--- config.mk ---
export PLATFORM = asap7
export DESIGN_NAME = ft_rf_copy_engine
export DESIGN_NICKNAME = d
export VERILOG_FILES = /design/src/rtl/ft_pkg.sv /design/src/rtl/ft_rf_copy_engine.sv
export SDC_FILE = /design/constraint.sdc
export NUM_CORES = 1
export LEC_CHECK = 0
export BUFFER_PORTS_ARGS = -buffer_cell BUFx2_ASAP7_75t_R
export CORE_MARGIN = 1.2
export CORE_UTILIZATION = 44
export CORNER = TC
export CTS_BUF_LIST = BUFx2_ASAP7_75t_R BUFx4_ASAP7_75t_R BUFx8_ASAP7_75t_R
export CTS_CLUSTER_SIZE = 16
export DETAILED_ROUTE_END_ITERATION = 16
export GPL_TIMING_DRIVEN = 0
export PLACE_DENSITY_LB_ADDON = 0.3
export SYNTH_ARGS = -nofsm -noshare
export SYNTH_HDL_FRONTEND = slang
export SYNTH_SLANG_ARGS = --single-unit
--- constraint.sdc ---
# times in ps, capacitances in fF
create_clock -name clk -period 500 [get_ports clk]
set_input_delay 100 -clock clk [delete_from_list [all_inputs] [get_ports clk]]
set_output_delay 100 -clock clk [all_outputs]
set_load 10 [all_outputs]
--- src/rtl/ft_pkg.sv ---
// Shared types and helpers for the fault-tolerant core's register-file copy engine.
package ft_pkg;

  typedef enum logic [1:0] {
    IDLE  = 2'd0,
    COPY  = 2'd1,
    DRAIN = 2'd2,
    DONE  = 2'd3
  } ft_copy_state_e;

  // Width of the GPR file index: RV32E has 16 registers, RV32I has 32.
  function automatic int unsigned rf_addr_width(input bit rv32e);
    return rv32e ? 32'd4 : 32'd5;
  endfunction

endpackage

--- src/rtl/ft_rf_copy_engine.sv ---
// Streams GPRs x1..x(NUM_WORDS-1) from a source read port into a destination
// write port, one register per cycle, through a single write pipeline stage.
module ft_rf_copy_engine
  import ft_pkg::*;
#(
  parameter bit          RV32E      = 1'b0,
  parameter int unsigned DATA_WIDTH = 32
) (
  input  logic                  clk,
  input  logic                  rst_n,
  input  logic                  start_i,
  input  logic                  abort_i,
  output logic                  busy_o,
  output logic                  done_o,
  output logic [4:0]            src_raddr_o,
  input  logic [DATA_WIDTH-1:0] src_rdata_i,
  output logic [4:0]            dst_waddr_o,
  output logic [DATA_WIDTH-1:0] dst_wdata_o,
  output logic                  dst_we_o
);

  localparam int unsigned ADDR_WIDTH = rf_addr_width(RV32E);
  localparam int unsigned NUM_WORDS  = 32'd1 << ADDR_WIDTH;
  localparam logic [4:0]  LAST_IDX   = 5'(NUM_WORDS - 32'd1);

  ft_copy_state_e        state_q, state_d;
  logic [4:0]            idx_q, idx_d;
  logic [4:0]            waddr_q, waddr_d;
  logic [DATA_WIDTH-1:0] wdata_q, wdata_d;
  logic                  we_q, we_d;

  always_ff @(posedge clk or negedge rst_n) begin
    if (!rst_n) begin
      state_q <= IDLE;
      idx_q   <= 5'd0;
      waddr_q <= 5'd0;
      wdata_q <= '0;
      we_q    <= 1'b0;
    end else begin
      state_q <= state_d;
      idx_q   <= idx_d;
      waddr_q <= waddr_d;
      wdata_q <= wdata_d;
      we_q    <= we_d;
    end
  end

  always_comb begin
    state_d = state_q;
    idx_d   = idx_q;
    waddr_d = waddr_q;
    wdata_d = wdata_q;
    we_d    = we_q;

    case (state_q)
      IDLE: begin
        if (start_i) begin
          state_d = COPY;
          idx_d   = 5'd1;
        end else begin
          idx_d   = 5'd0;
        end
      end
      COPY: begin
        wdata_d = src_rdata_i;
        waddr_d = idx_q;
        we_d    = 1'b1;
        // Park idx at 0 after the last read instead of letting it wrap.
        if (idx_q == LAST_IDX) begin
          state_d = DRAIN;
          idx_d   = 5'd0;
        end else begin
          idx_d   = idx_q + 5'd1;
        end
      end
      DRAIN: begin
        we_d    = 1'b0;
        state_d = DONE;
      end
      DONE: begin
        state_d = IDLE;
      end
      default: begin
        state_d = IDLE;
        idx_d   = 5'd0;
        we_d    = 1'b0;
      end
    endcase

    if (abort_i) begin
      state_d = IDLE;
      idx_d   = 5'd0;
      we_d    = 1'b0;
    end else begin
      state_d = state_d;
    end
  end

  // Outputs are flops or decodes of flops only; inputs never reach them combinationally.
  assign busy_o      = (state_q != IDLE);
  assign done_o      = (state_q == DONE);
  assign src_raddr_o = (state_q == COPY) ? idx_q : 5'd0;
  assign dst_waddr_o = waddr_q;
  assign dst_wdata_o = wdata_q;
  assign dst_we_o    = we_q;

endmodule

--- asap7_excerpts/config.mk ---
# Excerpt of asap7/config.mk
# The design's config.mk overrides what is set with ?=.
export DONT_USE_CELLS          = *x1p*_ASAP7* *xp*_ASAP7*
export DONT_USE_CELLS          += SDF* ICG*
export IO_PLACER_H             ?= M4
export IO_PLACER_V             ?= M5
export PLACE_DENSITY ?= 0.60
export MIN_ROUTING_LAYER       ?= M2
export MIN_CLK_ROUTING_LAYER   ?= M4
export MAX_ROUTING_LAYER       ?= M7
--- asap7_excerpts/tech.lef ---
# Excerpt of asap7/lef/asap7_tech_1x_201209.lef
LAYER M1
  TYPE ROUTING ;
  DIRECTION VERTICAL ;
  PITCH 0.036 ;
  WIDTH 0.018 ;
END M1
LAYER M2
  TYPE ROUTING ;
  DIRECTION HORIZONTAL ;
  WIDTH 0.018 ;
  PITCH 0.045 0.036 ;
END M2
LAYER M3
  TYPE ROUTING ;
  DIRECTION VERTICAL ;
  PITCH 0.036 ;
  WIDTH 0.018 ;
END M3
LAYER M4
  TYPE ROUTING ;
  DIRECTION HORIZONTAL ;
  PITCH 0.048 ;
  WIDTH 0.024 ;
END M4
LAYER M5
  TYPE ROUTING ;
  DIRECTION VERTICAL ;
  PITCH 0.048 ;
  WIDTH 0.024 ;
END M5
LAYER M6
  TYPE ROUTING ;
  DIRECTION HORIZONTAL ;
  PITCH 0.064 ;
  WIDTH 0.032 ;
END M6
LAYER M7
  TYPE ROUTING ;
  DIRECTION VERTICAL ;
  PITCH 0.064 ;
  WIDTH 0.032 ;
  TYPE ROUTING ;
  DIRECTION VERTICAL ;
END M7
# Excerpt of asap7/lef/asap7sc7p5t_28_R_1x_220121a.lef
SITE asap7sc7p5t
  CLASS CORE ;
  SIZE 0.054 BY 0.270 ;
END asap7sc7p5t
--- asap7_excerpts/setRC.tcl ---
# Excerpt of asap7/setRC.tcl
# Resistance in kohm and capacitance in fF, per um of wire. Final timing uses extracted values instead.
set_layer_rc -layer M2 -resistance 4.62311E-02 -capacitance 1.84542E-01
set_layer_rc -layer M3 -resistance 3.63251E-02 -capacitance 1.53955E-01
set_layer_rc -layer M4 -resistance 2.03083E-02 -capacitance 1.89434E-01
set_layer_rc -layer M5 -resistance 1.93005E-02 -capacitance 1.71593E-01
set_layer_rc -layer M6 -resistance 1.18619E-02 -capacitance 1.76146E-01
set_layer_rc -layer M7 -resistance 1.25311E-02 -capacitance 1.47030E-01
set_wire_rc -signal -resistance 3.23151E-02 -capacitance 1.73323E-01
set_wire_rc -clock -resistance 5.13971E-02 -capacitance 1.44549E-01
--- asap7_excerpts/cells.lib ---
/* An excerpt, not the whole library; the values are those that the flow read. It holds, for a
   selection of cell families, the type with the most instances after synthesis of run 1. Some cells
   of the worst setup path after synthesis of run 1 are included. Delay tables are given for some
   arcs of that path. All files have the units and conditions of the first. Other cells, attributes
   and tables are omitted. */
/* asap7/lib/NLDM/asap7sc7p5t_AO_RVT_TT_nldm_211120.lib.gz */
library (asap7sc7p5t_AO_RVT_TT_nldm_211120) {
  delay_model : table_lookup;
  capacitive_load_unit (1,ff);
  leakage_power_unit : "1pW";
  time_unit : "1ps";
  voltage_unit : "1V";
  nom_temperature : 25;
  nom_voltage : 0.7;
  operating_conditions (PVT_0P7V_25C) {
    process : 1;
    temperature : 25;
    voltage : 0.7;
  }
  cell (AO21x1_ASAP7_75t_R) {
    area : 0.08748;
    leakage_power () {
      value : 121.333;
    }
    pin (Y) {
      direction : output;
      function : "(A1 * A2) + (B)";
    }
    pin (A1) {
      direction : input;
      capacitance : 0.556025;
    }
    pin (A2) {
      direction : input;
      capacitance : 0.57002;
    }
    pin (B) {
      direction : input;
      capacitance : 0.570737;
    }
  }
}
/* asap7/lib/NLDM/asap7sc7p5t_INVBUF_RVT_TT_nldm_220122.lib.gz */
library (asap7sc7p5t_INVBUF_RVT_TT_nldm_211120) {
  lu_table_template (delay_template_7x7_x1) {
    variable_1 : input_net_transition;
    variable_2 : total_output_net_capacitance;
  }
  cell (BUFx2_ASAP7_75t_R) {
    area : 0.0729;
    leakage_power () {
      value : 136.426;
    }
    pin (Y) {
      direction : output;
      function : "A";
    }
    pin (A) {
      direction : input;
      capacitance : 0.534279;
    }
  }
  cell (INVx1_ASAP7_75t_R) {
    area : 0.04374;
    leakage_power () {
      value : 51.1588;
    }
    pin (Y) {
      direction : output;
      function : "!A";
    }
    pin (A) {
      direction : input;
      capacitance : 0.619928;
    }
  }
  cell (INVx4_ASAP7_75t_R) {
    area : 0.08748;
    pin (Y) {
      direction : output;
      function : "!A";
      timing () {
        related_pin : "A";
        timing_sense : negative_unate;
        timing_type : combinational;
        cell_rise (delay_template_7x7_x1) {
          index_1 ("5, 10, 20, 40, 80, 160, 320");
          index_2 ("2.88, 5.76, 11.52, 23.04, 46.08, 92.16, 184.32");
          values ( \
            "6.55403, 9.49216, 15.3197, 26.7619, 49.6712, 95.5237, 187.193", \
            "8.37148, 11.3026, 17.0486, 28.6026, 51.5135, 97.305, 188.964", \
            "11.1416, 14.9496, 20.9625, 32.5006, 55.386, 101.008, 192.745", \
            "14.9641, 20.2065, 28.0286, 40.0879, 62.8896, 108.81, 200.505", \
            "20.1329, 27.3178, 38.2356, 54.0581, 77.8081, 123.72, 214.89", \
            "27.1464, 37.1948, 52.3909, 74.2495, 105.985, 154.366, 245.071", \
            "36.9191, 50.6586, 71.3231, 102.13, 146.419, 210.227, 306.471" \
          );
        }
      }
    }
    pin (A) {
      direction : input;
      capacitance : 2.33645;
    }
  }
}
/* asap7/lib/NLDM/asap7sc7p5t_SEQ_RVT_TT_nldm_220123.lib */
library (asap7sc7p5t_SEQ_RVT_TT_nldm_220123) {
  lu_table_template (delay_template_7x7) {
    variable_1 : input_net_transition;
    variable_2 : total_output_net_capacitance;
  }
  cell (DFFASRHQNx1_ASAP7_75t_R) {
    area : 0.37908;
    leakage_power () {
      value : 288.555;
    }
    pin (QN) {
      direction : output;
      function : "IQN";
      timing () {
        related_pin : "CLK";
        timing_sense : non_unate;
        timing_type : rising_edge;
        cell_fall (delay_template_7x7) {
          index_1 ("5, 10, 20, 40, 80, 160, 320");
          index_2 ("0.72, 1.44, 2.88, 5.76, 11.52, 23.04, 46.08");
          values ( \
            "52.3163, 58.133, 67.2161, 80.6453, 102.26, 141.037, 216.121", \
            "54.0278, 59.8579, 68.9454, 82.3745, 103.994, 142.767, 217.848", \
            "57.3852, 63.2169, 72.3062, 85.7377, 107.359, 146.133, 221.215", \
            "63.0432, 68.8819, 77.9739, 91.4094, 113.046, 151.79, 226.828", \
            "71.2421, 77.1001, 86.1947, 99.6339, 121.274, 160.028, 235.072", \
            "82.509, 88.3227, 97.4044, 110.844, 132.466, 171.227, 246.26", \
            "97.6352, 103.419, 112.47, 125.896, 147.549, 186.348, 261.403" \
          );
        }
      }
    }
    pin (CLK) {
      direction : input;
      capacitance : 0.462899;
    }
    pin (D) {
      direction : input;
      capacitance : 0.561679;
    }
    pin (RESETN) {
      direction : input;
      capacitance : 0.73979;
    }
    pin (SETN) {
      direction : input;
      capacitance : 1.07945;
    }
    ff (IQN,IQNN) {
      clear : "!SETN";
      clocked_on : "CLK";
      next_state : "!D";
      preset : "!RESETN";
    }
  }
}
/* asap7/lib/NLDM/asap7sc7p5t_SIMPLE_RVT_TT_nldm_211120.lib.gz */
library (asap7sc7p5t_SIMPLE_RVT_TT_nldm_211120) {
  cell (AND3x1_ASAP7_75t_R) {
    area : 0.08748;
    leakage_power () {
      value : 100.76;
    }
    pin (Y) {
      direction : output;
      function : "(A * B * C)";
    }
    pin (A) {
      direction : input;
      capacitance : 0.589755;
    }
    pin (B) {
      direction : input;
      capacitance : 0.553015;
    }
    pin (C) {
      direction : input;
      capacitance : 0.55229;
    }
  }
}
Cells and area after synthesis of run 1, for the excerpt's cell types --
Instances and area:
- DFFASRHQNx1 | number 45, total area 17.059 um^2
- INVx1 | number 44, total area 1.925 um^2
- AND3x1 | number 39, total area 3.412 um^2
- AO21x1 | number 34, total area 2.974 um^2
- BUFx2 | number 11, total area 0.802 um^2
- INVx4 | number 2, total area 0.175 um^2
- other types (20) | number 44, total area 4.709 um^2
- all cells | number 219, total area 31.055 um^2

Worst setup path after synthesis of run 1, arc by arc --
OpenSTA, ideal clock, no wires.
Launch: kind reg2out, launch clock arrival 0.0 ps
Arc by arc:
- DFFASRHQNx1 | timing arc CLK -> QN, transitions rise -> fall, input slew 0.0 ps, fanout 5, output load 5.03 fF, arc delay 75.5 ps, arrival at the output 75.5 ps
- INVx4 | timing arc A -> Y, transitions fall -> rise, input slew 51.8 ps, fanout 5, output load 5.98 fF, arc delay 22.6 ps, arrival at the output 98.1 ps
- BUFx2 | timing arc A -> Y, transitions rise -> rise, input slew 26.2 ps, fanout 10, output load 5.53 fF, arc delay 32.8 ps, arrival at the output 130.9 ps
- AND3x1 | timing arc B -> Y, transitions rise -> rise, input slew 28.1 ps, fanout 1, output load 10.00 fF, arc delay 66.9 ps, arrival at the output 197.8 ps
At the end point: arrival 197.8 ps, required time 400.0 ps, path slack 202.2 ps

==> results of run 1 <==
synth_stat cells:
cell type	count	area [um2]
AND2x2	1	0.0875
AOI21x1	2	0.233
OR2x2	2	0.175
OR3x1	8	0.700
OAI21x1	1	0.117
AO21x1	34	2.97
AOI211x1	1	0.175
OA21x2	10	1.02
OR4x1	1	0.102
AND3x1	39	3.41
NAND2x2	1	0.146
AND2x4	1	0.146
BUFx3	1	0.0875
OA211x2	2	0.233
INVx1	44	1.92
DFFASRHQNx1	45	17.1
NAND3x1	1	0.160
BUFx12f	1	0.262
BUFx6f	1	0.146
NOR2x2	1	0.146
BUFx2	11	0.802
AO32x1	1	0.117
TIEHIx1	1	0.0437
INVx4	2	0.175
NOR2x1	3	0.262
NAND2x1	4	0.350
stage by stage:
stage / cell area, um2 / hold slack, ps / std cells
floorplan: 33.0 / 71.7 / 263
global placement: 40.5 / 69.6 / 402
detailed placement: 40.5 / 69.7 / 402
CTS: 41.1 / 56.8 / 410
global route: 41.1 / 56.0 / 410
finish: 41.1 / 57.5 / 410
state kept, by name, indices dropped and copies added, names as in the netlist:
| signal | flops |
|---|---|
| idx_q | 5 |
| dst_we_o | 1 |
| dst_wdata_o | 32 |
| dst_waddr_o | 5 |
| state_q | 2 |
critical path, cell delays in order (launching register included):
cell         delay [ps]
DFFASRHQNx1          93
INVx4                24
BUFx2                36
AND3x1               29
BUFx2                38
area by class of cell:
type                            instances  area share
Clock buffer                            5     0.00887
Multi-Input combinational cell        113       0.257
Tie cell                               45      0.0479
Inverter                               46      0.0511
Buffer                                 14      0.0316
Tap cell                               60      0.0426
Sequential cell                        45       0.415
Timing Repair Buffer                   79       0.140
Clock inverter                          3     0.00638
cell families after synthesis:
logic type             count (synthesis)  synth area share
AND/OR/NAND/NOR                       62             0.183
AO/OA/AOI/OAI                         51             0.157
other                                  1           0.00141
flip-flops                            45             0.549
buffers and inverters                 60             0.109
routing by layer:
layer | vias up | wire length [um] | track usage
M1 | 916 | - | -
M2 | 1276 | 251 | 0.161
M3 | 165 | 301 | 0.134
M4 | 45 | 81 | 0.0305
M5 | 0 | 48 | 0.0312
M6 | 0 | 0 | 0
M7 | - | 0 | 0
power groups by stage:
| stage | clock, W | combinational [W] | sequential (W) |
|---|---|---|---|
| floorplan | 0 | 0.000109 | 0.000114 |
| global placement | 0 | 0.000140 | 0.000114 |
| detailed placement | 0 | 0.000141 | 0.000115 |
| CTS | 0.0000514 | 0.000141 | 0.000112 |
| global route | 0.0000541 | 0.000145 | 0.000112 |
| finish | 0.0000509 | 0.000140 | 0.000111 |
layout by cell type, fill, tap and decap left out:
master | synthesis | final
AND2x4 | 1 | 1
BUFx6f | 1 | 1
NAND3x1 | 1 | 1
OAI21x1 | 1 | 1
AO32x1 | 1 | 1
INVx4 | 2 | 3
NAND2x1 | 4 | 4
DFFASRHQNx1 | 45 | 45
AOI21x1 | 2 | 2
BUFx12f | 1 | 1
OR4x1 | 1 | 1
AO21x1 | 34 | 34
INVx5 | 0 | 1
INVx3 | 0 | 1
OR2x2 | 2 | 2
OA211x2 | 2 | 2
AND2x2 | 1 | 1
BUFx3 | 1 | 1
OR3x1 | 8 | 8
AND3x1 | 39 | 39
NOR2x2 | 1 | 1
AOI211x1 | 1 | 1
BUFx2 | 11 | 95
OA21x2 | 10 | 10
INVx1 | 44 | 44
NOR2x1 | 3 | 3
TIEHIx1 | 1 | 45
NAND2x2 | 1 | 1
path summary, 6_finish.rpt:
path	start	to	slack, ps	depth (start not counted)
max	state_q[0]	src_raddr_o[0]	120	4
min	abort_i	idx_q[3]	58	2
max reg2reg	state_q[0]	idx_q[2]	276	5
min reg2reg	dst_wdata_o[28]	dst_wdata_o[28]	67	2
max in group asynchronous	rst_n	dst_wdata_o[19]	384	1
min in group asynchronous	rst_n	dst_wdata_o[6]	75	1
==> results.sh, run 1 <==
export IMPL_p_leak_nw=27.1
export IMPL_power_ir_vdd_worst_mv=1.77
export IMPL_clk_latency_ps=57
export IMPL_switching_share=0.472
export IMPL_fmax_mhz=2630
export IMPL_rsz0062_at_grt="false"
export IMPL_cts_htree_levels=2
export IMPL_grt_pass1_wl_um=1070
export IMPL_path_clk_slew_ps=46
export IMPL_post_cts_repair_setup_buffers=0
export IMPL_drt_total_wl_um=682
export IMPL_grtUsageTotal=0.0723
export IMPL_critPathCaptureType="output pin"
export IMPL_dr_first_iter_drc_count=89
export IMPL_die_w_um=10.8
export IMPL_postCtsResizedCells=0
export IMPL_drc=0
export IMPL_core_area_um2=67.4
export IMPL_slew_viol_final=0
export IMPL_synth_seq_area_share=0.549
export IMPL_routabilityCongestion=0.521
export IMPL_maxCapViolCount=0
export IMPL_avgSynthCellArea_um2=0.142
export IMPL_num_rows=30
export IMPL_detail_route_wl_per_cell_um=1.66
export IMPL_tightest_slew_ps=197
export IMPL_setup_tns_ps=0
export IMPL_portBuffers=79
export IMPL_cts_buffers=5
export IMPL_vias=2402
export IMPL_clkPwrFrac=0.168
export IMPL_setup_ws_ps=120
export IMPL_dp_hpwl_um=513
export IMPL_diodes=0
export IMPL_skew_ps=6.97
export IMPL_power_density_nw_per_um2=7360
export IMPL_grt_max_degree=46
export IMPL_ant_nets=0
export IMPL_cts_sinks=45
export IMPL_die_y_um=10.8
export IMPL_io_pins=81
export IMPL_multiInputGateArea_um2=10.6
export IMPL_nFillCells=422
export IMPL_p_int_w=0.000160
export IMPL_hp_class="primary input to flip-flop"
export IMPL_cts_root_buf="BUFx2"
export IMPL_dieArea_um2=117
export IMPL_cts_tree="built"
export IMPL_cp_arrival_ps=280
export IMPL_start_kind="flip-flop"
export IMPL_ys_ff_latch=45
export IMPL_num_nets_final=385
export IMPL_initial_core_util=0.461
export IMPL_cts_hold_buf=0
export IMPL_hold_violations=0
export IMPL_period_share=0.761
export IMPL_yosys_warnings=1
export IMPL_postSynthCellCount=219
export IMPL_outcome="complete, no violations"
export IMPL_critical_path_max_fanout=10
export IMPL_post_route_util=0.610
export IMPL_setup_viol=0
export IMPL_syn_to_final_growth_pct=32.4
export IMPL_combPwrFrac=0.464
export IMPL_max_slew_margin=0.384
export IMPL_synth_area_um2=31.1
export IMPL_p_switching_w=0.000143
export IMPL_viasPerCell=5.86
export IMPL_clockBufferDepth=2
export IMPL_drive_gt1_frac=0.346
export IMPL_path_class="flip-flop to output pin"
export IMPL_finalPower_w=0.000303
export IMPL_drtPass1Iterations=4
export IMPL_grt_pass1_vias=2253
export IMPL_required_ps=400
export IMPL_pre_cts_ws_ps=189
export IMPL_seqCellArea_um2=17.1
export IMPL_seq_power_share=0.368
export IMPL_synth_cell_types=26
export IMPL_fin_crit_ps=380
export IMPL_overflow=0
No activity file was read; power rests on OpenSTA's default activity.
==> inputs of run 2 (changes only) <==
==> constraint.sdc (replaced) <==
# times in ps, capacitances in fF
create_clock -name clk -period 320 [get_ports clk]
set_input_delay 64 -clock clk [delete_from_list [all_inputs] [get_ports clk]]
set_output_delay 64 -clock clk [all_outputs]
set_load 10 [all_outputs]
==> run 2 against run 1 <==
  * Die area did not move
  * Critical path depth did not move
  * Via count rose by 0.33%
  * Utilization rose by 0.11 points
  * Combinational power rose by 57%
  * Clock skew fell by 0.33 ps
  * Power rose by 56%
  * Critical endpoint is now busy_o
  * Highest routed layer unchanged
==> results.sh, run 2 (synthesized netlist as in run 1, its figures left out) <==
export IMPL_outcome="complete, no violations"
export IMPL_cp_arrival_ps=246
export IMPL_clockBufferDepth=2
export IMPL_drive_gt1_frac=0.344
export IMPL_cts_buffers=5
export IMPL_slew_viol_final=0
export IMPL_power_ir_vdd_worst_mv=2.75
export IMPL_setup_ws_ps=9.97
export IMPL_seq_power_share=0.367
export IMPL_route_m3_wl_um=299
export IMPL_setup_tns_ps=0
export IMPL_maxCapViolCount=0
export IMPL_multiInputGateArea_um2=10.6
export IMPL_drt_m2_wl_um=258
export IMPL_cts_tree="built"
export IMPL_clk_latency_ps=57
export IMPL_p_int_w=0.000250
export IMPL_post_route_util=0.611
export IMPL_hp_class="primary input to flip-flop"
export IMPL_num_rows=30
export IMPL_overflow=0
export IMPL_critical_path_max_fanout=10
export IMPL_drc=0
export IMPL_drtPass1Iterations=3
export IMPL_tightest_slew_ps=201
export IMPL_path_clk_slew_ps=46
export IMPL_combPwrFrac=0.465
export IMPL_grtUsageTotal=0.0725
export IMPL_grt_pass1_wl_um=1080
export IMPL_skew_ps=6.64
export IMPL_viasPerCell=5.89
export IMPL_final_common_cell="BUFx2"
export IMPL_hold_violations=0
export IMPL_rsz0062_at_grt="false"
export IMPL_dr_first_iter_drc_count=68
export IMPL_portBuffers=79
export IMPL_routabilityCongestion=0.521
export IMPL_drt_total_wl_um=685
export IMPL_syn_to_final_growth_pct=32.6
export IMPL_cts_htree_levels=2
export IMPL_largest_register_ff_count=32
export IMPL_dp_hpwl_um=513
export IMPL_vias=2410
export IMPL_die_w_um=10.8
export IMPL_io_pins=81
export IMPL_detail_route_wl_per_cell_um=1.67
export IMPL_fin_crit_ps=310
export IMPL_max_slew_margin=0.371
export IMPL_seqCellArea_um2=17.1
export IMPL_dieArea_um2=117
export IMPL_die_y_um=10.8
export IMPL_grt_max_degree=46
export IMPL_diodes=0
export IMPL_critPathCaptureType="output pin"
export IMPL_path_class="flip-flop to output pin"
export IMPL_cts_hold_buf=0
export IMPL_fmax_mhz=3230
export IMPL_pre_cts_ws_ps=44.9
export IMPL_final_cell_mix="BUFx2 (86), DFFASRHQNx1 (45), TIEHIx1 (45)"
export IMPL_initial_core_util=0.461
export IMPL_clkPwrFrac=0.167
export IMPL_ant_nets=0
export IMPL_wl_m4_um=77
export IMPL_start_kind="flip-flop"
export IMPL_grt_pass1_vias=2252
export IMPL_p_switching_w=0.000223
export IMPL_p_leak_nw=27.5
export IMPL_setup_viol=0
export IMPL_power_density_nw_per_um2=11500
export IMPL_switching_share=0.472
export IMPL_nFillCells=420
export IMPL_cts_root_buf="BUFx2"
export IMPL_core_area_um2=67.4
export IMPL_num_nets_final=384
export IMPL_period_share=0.969
export IMPL_cts_sinks=45
export IMPL_top_layer="M5"
export IMPL_required_ps=256
## run 2: cell types whose count changed in the layout (fill, tap and decap cells not counted), sizes merged
cell,change
BUF,-1
## run 2: metrics by stage
| stage | instances | hold slack (ps) | cell area (um2) | total power [W] |
|---|---|---|---|---|
| after floorplan | 263 | 42.8 | 33.0 | 0.000349 |
| after global placement | 402 | 69.6 | 40.5 | 0.000398 |
| after detailed placement | 402 | 69.7 | 40.5 | 0.000399 |
| after CTS | 410 | 20.8 | 41.2 | 0.000476 |
| after global routing | 409 | 20.0 | 41.2 | 0.000488 |
| final | 409 | 21.6 | 41.2 | 0.000474 |
## run 2: cell type report
class	count	share of cell area
Timing Repair Buffer	80	0.145
Buffer	12	0.0280
Clock inverter	3	0.00637
Tie cell	45	0.0478
Inverter	46	0.0510
Clock buffer	5	0.00885
Multi-Input combinational cell	113	0.256
Sequential cell	45	0.414
Tap cell	60	0.0425
## run 2: power groups by stage
stage / combinational, W / sequential (W) / clock [W]
floorplan: 0.000171 / 0.000178 / 0
global placement: 0.000219 / 0.000179 / 0
detailed placement: 0.000220 / 0.000179 / 0
CTS: 0.000221 / 0.000174 / 0.0000803
global route: 0.000228 / 0.000175 / 0.0000845
finish: 0.000220 / 0.000174 / 0.0000793
## run 2: final timing paths
check,startpoint,end,slack (ps),cells after the start
max,state_q[0],busy_o,10,4
min,abort_i,idx_q[3],22,2
max reg2reg,state_q[0],idx_q[2],101,5
min reg2reg,dst_wdata_o[28],dst_wdata_o[28],67,2
max in group asynchronous,rst_n,dst_wdata_o[19],239,1
min in group asynchronous,rst_n,dst_wdata_o[6],38,1
## run 2: layer usage
layer | track usage | vias to the layer above
M5 | 0.0312 | 0
M6 | 0 | 0
M3 | 0.134 | 148
M4 | 0.0301 | 45
M7 | 0 | -
M2 | 0.162 | 1303
M1 | - | 914
## run 2: critical path: stages, from the launching register on
cell         delay, ps
DFFASRHQNx1         80
BUFx3               31
BUFx3               29
NAND2x1             17
BUFx4f              29
## run 2: timing repair
item	in CTS	in global routing
endpoints found under the setup margin	5	7
gates resized for setup	5	3
setup buffers	1	0
